===== src/rtl/id_ex_stage.sv =====
// ID/EX pipeline register with EX/MEM and MEM/WB operand forwarding.
// Also detects load-use hazards and handles stall, flush and bubble insertion.
module id_ex_stage #(
  parameter int unsigned XLEN = 32
) (
  input  logic            clk,
  input  logic            rst,
  input  logic            id_valid,
  input  logic [XLEN-1:0] id_pc,
  input  logic [XLEN-1:0] id_rs1_data,
  input  logic [XLEN-1:0] id_rs2_data,
  input  logic [XLEN-1:0] id_imm,
  input  logic [4:0]      id_rs1,
  input  logic [4:0]      id_rs2,
  input  logic [4:0]      id_rd,
  input  logic [2:0]      id_func3,
  input  logic [3:0]      id_alu_sel,
  input  logic            id_alu_src,
  input  logic            id_reg_write,
  input  logic            id_mem_read,
  input  logic            id_mem_write,
  input  logic            id_branch,
  input  logic            stall,
  input  logic            flush,
  input  logic            exmem_reg_write,
  input  logic [4:0]      exmem_rd,
  input  logic [XLEN-1:0] exmem_result,
  input  logic            memwb_reg_write,
  input  logic [4:0]      memwb_rd,
  input  logic [XLEN-1:0] memwb_result,
  output logic [XLEN-1:0] ex_in1,
  output logic [XLEN-1:0] ex_in2,
  output logic [2:0]      ex_func3,
  output logic [3:0]      ex_alu_sel,
  output logic [XLEN-1:0] ex_store_data,
  output logic [XLEN-1:0] ex_pc,
  output logic [4:0]      ex_rd,
  output logic            ex_valid,
  output logic            ex_reg_write,
  output logic            ex_mem_read,
  output logic            ex_mem_write,
  output logic            ex_branch,
  output logic            load_use_stall
);

  logic            r_valid;
  logic [XLEN-1:0] r_pc;
  logic [XLEN-1:0] r_rs1_data;
  logic [XLEN-1:0] r_rs2_data;
  logic [XLEN-1:0] r_imm;
  logic [4:0]      r_rs1;
  logic [4:0]      r_rs2;
  logic [4:0]      r_rd;
  logic [2:0]      r_func3;
  logic [3:0]      r_alu_sel;
  logic            r_alu_src;
  logic            r_reg_write;
  logic            r_mem_read;
  logic            r_mem_write;
  logic            r_branch;

  logic [XLEN-1:0] w_fwd_rs1;
  logic [XLEN-1:0] w_fwd_rs2;
  logic            w_hazard;

  // Load in EX whose destination is read by the instruction waiting in ID.
  assign w_hazard = r_valid & r_mem_read & id_valid & (r_rd != 5'd0) &
                    ((r_rd == id_rs1) | (r_rd == id_rs2));
  // A flush kills the ID instruction anyway, so no bubble is needed.
  assign load_use_stall = w_hazard & ~flush;

  // Pipeline register update: flush > stall > bubble > load.
  always_ff @(posedge clk or negedge rst) begin
    if (!rst) begin
      r_valid     <= 1'b0;
      r_pc        <= '0;
      r_rs1_data  <= '0;
      r_rs2_data  <= '0;
      r_imm       <= '0;
      r_rs1       <= '0;
      r_rs2       <= '0;
      r_rd        <= '0;
      r_func3     <= '0;
      r_alu_sel   <= '0;
      r_alu_src   <= 1'b0;
      r_reg_write <= 1'b0;
      r_mem_read  <= 1'b0;
      r_mem_write <= 1'b0;
      r_branch    <= 1'b0;
    end else if (flush) begin
      r_valid <= 1'b0;
    end else if (stall) begin
      r_valid <= r_valid;
    end else if (load_use_stall) begin
      r_valid <= 1'b0;
    end else begin
      r_valid     <= id_valid;
      r_pc        <= id_pc;
      r_rs1_data  <= id_rs1_data;
      r_rs2_data  <= id_rs2_data;
      r_imm       <= id_imm;
      r_rs1       <= id_rs1;
      r_rs2       <= id_rs2;
      r_rd        <= id_rd;
      r_func3     <= id_func3;
      r_alu_sel   <= id_alu_sel;
      r_alu_src   <= id_alu_src;
      r_reg_write <= id_reg_write;
      r_mem_read  <= id_mem_read;
      r_mem_write <= id_mem_write;
      r_branch    <= id_branch;
    end
  end

  // Operand forwarding; the younger EX/MEM result wins, x0 never forwards.
  always_comb begin
    w_fwd_rs1 = r_rs1_data;
    if (exmem_reg_write && (exmem_rd != 5'd0) && (exmem_rd == r_rs1)) begin
      w_fwd_rs1 = exmem_result;
    end else if (memwb_reg_write && (memwb_rd != 5'd0) && (memwb_rd == r_rs1)) begin
      w_fwd_rs1 = memwb_result;
    end
    w_fwd_rs2 = r_rs2_data;
    if (exmem_reg_write && (exmem_rd != 5'd0) && (exmem_rd == r_rs2)) begin
      w_fwd_rs2 = exmem_result;
    end else if (memwb_reg_write && (memwb_rd != 5'd0) && (memwb_rd == r_rs2)) begin
      w_fwd_rs2 = memwb_result;
    end
  end

  assign ex_in1        = w_fwd_rs1;
  assign ex_in2        = r_alu_src ? r_imm : w_fwd_rs2;
  assign ex_store_data = w_fwd_rs2;

  // Bubbles keep stale ALU codes; only side-effecting controls are gated.
  assign ex_func3     = r_func3;
  assign ex_alu_sel   = r_alu_sel;
  assign ex_pc        = r_pc;
  assign ex_rd        = r_rd;
  assign ex_valid     = r_valid;
  assign ex_reg_write = r_reg_write & r_valid;
  assign ex_mem_read  = r_mem_read & r_valid;
  assign ex_mem_write = r_mem_write & r_valid;
  assign ex_branch    = r_branch & r_valid;

endmodule


===== config.mk =====
export PLATFORM = ihp-sg13g2
export DESIGN_NAME = id_ex_stage
export DESIGN_NICKNAME = d
export VERILOG_FILES = /design/src/rtl/id_ex_stage.sv
export SDC_FILE = /design/constraint.sdc
export NUM_CORES = 1
export LEC_CHECK = 0
export BUFFER_PORTS_ARGS = -buffer_cell sg13g2_buf_2
export CORE_MARGIN = 20
export CORE_UTILIZATION = 55
export CTS_BUF_LIST = sg13g2_buf_8
export DETAILED_ROUTE_END_ITERATION = 10
export PLACE_DENSITY = 0.94
export SYNTH_ARGS = -nofsm -noshare
export SYNTH_HDL_FRONTEND = slang
export SYNTH_SLANG_ARGS = --single-unit

===== constraint.sdc =====
create_clock -name clk -period 5.5 [get_ports clk]
set_clock_uncertainty 0.05 [all_clocks]
set_input_delay 1.65 -clock clk [delete_from_list [all_inputs] [get_ports clk]]
set_output_delay 1.65 -clock clk [all_outputs]
set_load 0.01 [all_outputs]

==> qor.csv, run 1 <==
stage,metric,value,unit
sta,Min Hold Slack,0.2627,ns
cells_and_area,area added between synthesis and finish,28.38,%
critical_path,WP data arrival,3.26,ns
cts,clock slew at reported path FFs,0.02,ns
floorplan,Starting Density,56.12,%
route,via count,7329,
placed_design,PortBufs,381,
outcome,status,"finished, violations left",
sta,normalized max-slew margin,82.80,%
sta,final hold violations,0,
sta,FMAX,201.5,MHz
power,pwr dens,168.9,nW/µm²
cells_and_area,fill cell count,1172,
sta,fin. max-slew vios,0,
sta,period utilisation layout,90.23,%
power,switching power,695.4,µW
critical_path,crit-path max FO,8,
placed_design,post-DP HPWL,34070,µm
synth,Syn Nets,980,
route,WL/cell,33.36,µm
run,Max-Cap Viols,0,
floorplan,Die Span Y,209.1,µm
synth,register area share after synthesis,48.60,%
cts,CTS Hold Bufs,0,
sta,Worst Max-Slew Pin Slew,0.4313,ns
route,# DRC,0,
grt,largest net degree at the start of global routing,17,
outcome,failing checks,fanout limit,
sta,crit path time final,4.962,ns
route,Final ANT Viol Nets,0,
power,Gate power share,18.4,%
floorplan,Top Ports,382,
cts,TritonCTS clock tree,built,
synth,Syn Area/Cell,21.14,µm²
cts,Root Buffer Master,buf_8,
power,Max rail drop VDD,2.473,mV
route,DR iter-0 viols,425,
critical_path,critical path endpoint category,output pin,
power,Sequential Power Share,52.3,%
critical_path,crit start category,primary input,
synth,Synth warnings,1,
critical_path,critical path type,in -> out,
cts,CTS Sinks,156,
hold_path,hold_sp,r_rs2_data[1],
grt,first-pass GRT wire length,59130,µm
grt,initial antenna violation count,0,
sta,setup TNS,0,ns
power,share of power burned in the clock network,29.4,%
floorplan,total core area,28020,µm²
synth,Syn Inst Count,744,
synth,"FF+latch count, synth",156,
sta,unrepaired setup endpoints after global routing,no,
floorplan,die width,209.1,µm
cts,post-CTS setup buffers,0,
route,vias per inst,5.988,
synth,post-synthesis cell area,15730,µm²
cells_and_area,Ant. Diodes,0,
sta,max-fanout violation count,1,
cts,worst skew pair latency,0.30,ns
placed_design,GP Congestion,0.6311,
power,internal power,2713,µW
hold_path,Hold Path Class,reg -> reg,
cts,clock buffer depth,3,
floorplan,Tapcells,0,
critical_path,FF-to-FF Start,ex_rd[0],
cts,H-tree Lvls,5,
power,switching power share of the total,20.40,%
cells_and_area,layout cell share with drive strength beyond 1,38.73,%
floorplan,row cnt,44,
cells_and_area,nets,1458,
cts,Inserted Clock Buffers,49,
floorplan,Die Footprint,43720,µm²
grt,vias in the first global route,7685,
cts,post-cts sizing count,0,
synth,post-synth cell types,25,
critical_path,required time worst endpoint,3.80,ns
critical_path,Worst Setup SP,exmem_rd[2],
route,drt first pass iters,5,
route,WL final,40840,µm
grt,Total GRT Usage,12.09,%
power,LEAKAGE,0.6665,µW
sta,setup violators final,0,
grt,global route overflow,0,
cells in the final DEF (no fill, tap or decap), types with 5 or more instances in the layout:
master	instances
buf_2	388
mux2_1	219
dfrbpq_1	156
inv_1	100
buf_1	89
buf_8	49
nor2_1	36
nor3_1	34
mux2_2	32
a21oi_1	32
a221oi_1	32
xor2_1	18
xnor2_1	12
nand3_1	5
stage by stage:
step                      total power [µW]  setup slack (ns)  cell area (µm²)  instances  utilization, %
final                                 3409            0.5376            20190       1224           72.05
after detailed placement              2412            0.5859            19010       1171           67.85
after floorplan                       2128             1.120            15730        744               -
after CTS                             3414            0.5653            20190       1224           72.05
after global routing                  3525            0.4023            20190       1224           72.05
after global placement                2391            0.6816            19010       1171           67.85
final timing paths:
kind | end | slack (ns) | cells past startpoint
worst max-delay path | ex_in2[4] | 0.54 | 9
worst min-delay path | r_rs2_data[1] | 0.26 | 1
worst max register to register | r_imm[18] | 3.34 | 9
worst min register to register | r_rs2_data[1] | 0.26 | 1
max in group asynchronous | r_rs2_data[22] | 2.64 | 6
min in group asynchronous | r_rs2_data[5] | 1.53 | 1
power groups by stage:
stage / registers (µW) / logic, µW / clock network (µW)
3_5_place_dp: 1790 / 621 / 0
2_1_floorplan: 1780 / 350 / 0
4_1_cts: 1780 / 626 / 1010
5_1_grt: 1790 / 673 / 1060
3_3_place_gp: 1790 / 604 / 0
6_report: 1780 / 627 / 1000
synth_stat cells:
library cell | n | area share, %
mux2_1 | 219 | 25
nand2b_1 | 2 | 0.12
nor4_1 | 1 | 0.069
buf_2 | 2 | 0.12
nand3_1 | 5 | 0.29
nor2b_1 | 2 | 0.12
xor2_1 | 18 | 1.7
mux2_2 | 32 | 4.1
and2_1 | 4 | 0.23
buf_8 | 31 | 4.6
nand3b_1 | 1 | 0.081
buf_4 | 2 | 0.18
nor4_2 | 2 | 0.28
buf_1 | 16 | 0.74
nor2_1 | 36 | 1.7
dfrbpq_1 | 156 | 49
inv_1 | 96 | 3.3
a22oi_1 | 1 | 0.069
a221oi_1 | 32 | 3.0
nor3_1 | 34 | 2.0
or4_2 | 2 | 0.21
o21ai_1 | 4 | 0.23
xnor2_1 | 12 | 1.1
a21oi_1 | 32 | 1.8
or4_1 | 2 | 0.18
state kept, by name, summed over array words and instances (netlist names), 3 cells and up:
| name | flops |
|---|---|
| ex_rd | 5 |
| r_imm | 32 |
| r_rs2_data | 32 |
| ex_alu_sel | 4 |
| ex_pc | 32 |
| ex_func3 | 3 |
| r_rs1_data | 32 |
| r_rs2 | 5 |
| r_rs1 | 5 |
cell families after synthesis:
logic type / synth area share, %
buf+inv: 9.011
simple gates: 5.192
flops: 48.60
xor+xnor: 2.769
mux: 29.33
compound gates: 5.100
cell type report:
type	count	area, µm²	area share [%]
Timing Repair Buffer	478	4180	20.71
Clock buffer	49	1156	5.725
Clock inverter	4	21.77	0.1078
Inverter	96	522.5	2.588
Sequential cell	156	7642	37.85
Multi-Input combinational cell	441	6666	33.02
per-layer routing:
metal   up-vias  wire length [µm]  track usage, %
Metal1     3667                 -               -
Metal2     3423             20850           29.83
Metal3      237             18550           19.51
Metal4        2              1436          0.1813
Metal5        -                 5               0
critical path, stage by stage:
cell,delay (ns)
buf_2,0.08
or4_1,0.21
o21ai_1,0.14
or4_1,0.24
nor2b_1,0.21
buf_1,0.24
buf_1,0.23
a221oi_1,0.14
buf_2,0.12
Power figures use the tool's default switching activity.
==> inputs of run 2 (changes only) <==
--- a/config.mk
+++ b/config.mk
@@ -6,7 +6,6 @@
 export NUM_CORES = 1
 export LEC_CHECK = 0
 export BUFFER_PORTS_ARGS = -buffer_cell sg13g2_buf_2
-export CORE_MARGIN = 20
 export CORE_UTILIZATION = 55
 export CTS_BUF_LIST = sg13g2_buf_8
 export DETAILED_ROUTE_END_ITERATION = 10
==> constraint.sdc (replaced) <==
create_clock -name clk -period 5.5 [get_ports clk]
set_clock_uncertainty 0.05 [all_clocks]
set_input_delay 0.275 -clock clk [delete_from_list [all_inputs] [get_ports clk]]
set_output_delay 0.275 -clock clk [all_outputs]
set_load 0.01 [all_outputs]
==> run 2 against run 1 <==
Effect of this change:
- largest power group unchanged
- combinational power decreased by 0.6%
- sequential share of layout area grew 0.17 points
- the run still ends with fanout limit unresolved
- clock power hardly changed
- power down 0.34%
- final area is 0.46% lower
- worst hold slack worse by 0.15 ns
- setup slack improved by 2.3 ns
- critical path depth fell by 1
- non-clock buffer count is 10 lower
- count of clock-buffer cells in the layout stayed put
==> qor.csv, run 2 (synthesized netlist as in run 1, its figures left out) <==
stage,metric,value,unit,change
grt,largest net degree at the start of global routing,17,,unchanged
route,WL/cell,32.63,µm,was 33.36 µm
run,Max-Cap Viols,0,,unchanged
placed_design,post-DP HPWL,32980,µm,was 34070 µm
floorplan,Top Ports,382,,unchanged
sta,FMAX,375.6,MHz,was 201.5 MHz
placed_design,GP Congestion,0.6144,,was 0.6311
cells_and_area,Final Instance Area,20100,µm²,was 20190 µm²
floorplan,row cnt,44,,unchanged
cts,clock buffer depth,3,,unchanged
floorplan,Die Footprint,41650,µm²,was 43720 µm²
critical_path,WP data arrival,2.34,ns,was 3.26 ns
grt,vias in the first global route,7679,,was 7685
floorplan,Tapcells,0,,unchanged
critical_path,required time worst endpoint,5.18,ns,was 3.80 ns
power,Sequential Power Share,52.5,%,was 52.3%
cts,CTS Hold Bufs,0,,unchanged
sta,crit path time final,2.662,ns,was 4.962 ns
sta,fin. max-slew vios,0,,unchanged
cts,H-tree Lvls,5,,unchanged
cells_and_area,nets,1448,,was 1458
route,# DRC,0,,unchanged
critical_path,critical path endpoint category,output pin,,unchanged
sta,final hold violations,0,,unchanged
placed_design,Place WS,2.958,ns,was 0.5859 ns
sta,setup TNS,0,ns,unchanged
route,vias per inst,5.982,,was 5.988
power,share of power burned in the clock network,29.2,%,was 29.4%
grt,Total GRT Usage,12.32,%,was 12.09%
cts,Inserted Clock Buffers,49,,unchanged
grt,first-pass GRT wire length,57870,µm,was 59130 µm
power,LEAKAGE,0.6749,µW,was 0.6665 µW
floorplan,total core area,28020,µm²,unchanged
sta,unrepaired setup endpoints after global routing,no,,unchanged
cells_and_area,Ant. Diodes,0,,unchanged
power,Gate power share,18.3,%,was 18.4%
cts,post-cts sizing count,0,,unchanged
power,internal power,2712,µW,was 2713 µW
grt,global route overflow,0,,unchanged
cts,TritonCTS clock tree,built,,unchanged
cells_and_area,layout cell share with drive strength beyond 1,38.39,%,was 38.73%
sta,period utilisation layout,48.41,%,was 90.23%
cts,CTS Sinks,156,,unchanged
outcome,status,"finished, violations left",,unchanged
sta,setup ws final,2.838,ns,was 0.5376 ns
grt,initial antenna violation count,0,,unchanged
cells_and_area,"commonest cells after routing, fill and taps aside","buf_2 (381), mux2_1 (219), dfrbpq_1 (156)",,"was buf_2 (388), mux2_1 (219), dfrbpq_1 (156)"
sta,setup violators final,0,,unchanged
critical_path,reg2reg setup slack,3.07,ns,was 3.34 ns
floorplan,Starting Density,56.12,%,unchanged
route,Final ANT Viol Nets,0,,unchanged
critical_path,critical path type,reg -> out,,was in -> out
outcome,failing checks,fanout limit,,unchanged
route,drt first pass iters,5,,unchanged
sta,normalized max-slew margin,78.15,%,was 82.80%
sta,max-fanout violation count,1,,unchanged
cells_and_area,"most common cell after layout, fill and taps aside",buf_2,,unchanged
hold_path,Hold Path Class,in -> reg,,was reg -> reg
critical_path,crit start category,flop,,was primary input
cts,Root Buffer Master,buf_8,,unchanged
route,DR iter-0 viols,443,,was 425
floorplan,die width,204.1,µm,was 209.1 µm
placed_design,dpl cell area,18920,µm²,was 19010 µm²
sta,Worst Max-Slew Pin Slew,0.5479,ns,was 0.4313 ns
cells_and_area,area added between synthesis and finish,27.80,%,was 28.38%
floorplan,Die Span Y,204.1,µm,was 209.1 µm
power,pwr dens,169.1,nW/µm²,was 168.9 nW/µm²
placed_design,PortBufs,381,,unchanged
cts,post-CTS setup buffers,0,,unchanged
route,WL final,39610,µm,was 40840 µm
power,switching power share of the total,20.18,%,was 20.40%
cts,clock slew at reported path FFs,0.03,ns,was 0.02 ns
cells_and_area,fill cell count,1171,,was 1172
critical_path,crit-path max FO,8,,unchanged
cts,worst skew pair latency,0.30,ns,about the same
route,via count,7262,,was 7329
power,Max rail drop VDD,1.816,mV,was 2.473 mV
power,switching power,685.7,µW,was 695.4 µW
## run 2: cell count changes in the layout (fill, tap and decap cells not counted)
cell	before	now
buf_4	1	0
buf_2	388	381
buf_1	89	87
## run 2: worst paths after layout
kind	startpoint	endpoint	depth (start not counted)
setup / recovery	r_rs2[4]	ex_in2[15]	8
hold / removal	stall	ex_valid	3
min in group asynchronous	rst	r_rs2_data[1]	1
hold reg to reg	ex_pc[12]	ex_pc[12]	1
setup reg to reg	ex_rd[0]	ex_alu_sel[2]	9
max in group asynchronous	rst	r_rs2_data[20]	5
## run 2: critical path, cell delays in order, from the launching register on
cell and delay (ns):
dfrbpq_1 0.22, xnor2_1 0.12, nand3_1 0.11, nor4_2 0.44, buf_1 0.31, buf_1 0.28
mux2_2 0.24, a221oi_1 0.17, buf_2 0.14
## run 2: cell type report
| type | count | area, µm² | share of cell area [%] |
|---|---|---|---|
| inverters | 96 | 522.5 | 2.600 |
| flip-flops and latches | 156 | 7642 | 38.03 |
| clock buffers | 49 | 1156 | 5.751 |
| multi-input cells | 441 | 6666 | 33.17 |
| clock inverters | 4 | 21.77 | 0.1083 |
| repair buffers | 468 | 4088 | 20.34 |
## run 2: layer usage
metal   wire, µm  GRT usage (%)  up-vias
Metal4      1431         0.4069        2
Metal5        35              0        -
Metal3     17560          19.46      221
Metal2     20580          30.67     3396
Metal1         -              -     3643
## run 2: power by group through the flow
stage               clock (µW)  sequential, µW  combinational, µW
floorplan                    0            1780                350
global placement             0            1790                602
detailed placement           0            1790                619
CTS                        998            1780                623
global route              1040            1800                667
finish                     992            1780                623
## run 2: metrics by stage
stage | instances | util [%] | total power [µW] | hold slack [ns]
after floorplan | 744 | - | 2128 | 0.2479
after global placement | 1161 | 67.51 | 2389 | 0.2576
after detailed placement | 1161 | 67.51 | 2410 | 0.2590
after CTS | 1214 | 71.72 | 3404 | 0.08954
after global routing | 1214 | 71.72 | 3507 | 0.08538
final | 1214 | 71.72 | 3398 | 0.1112
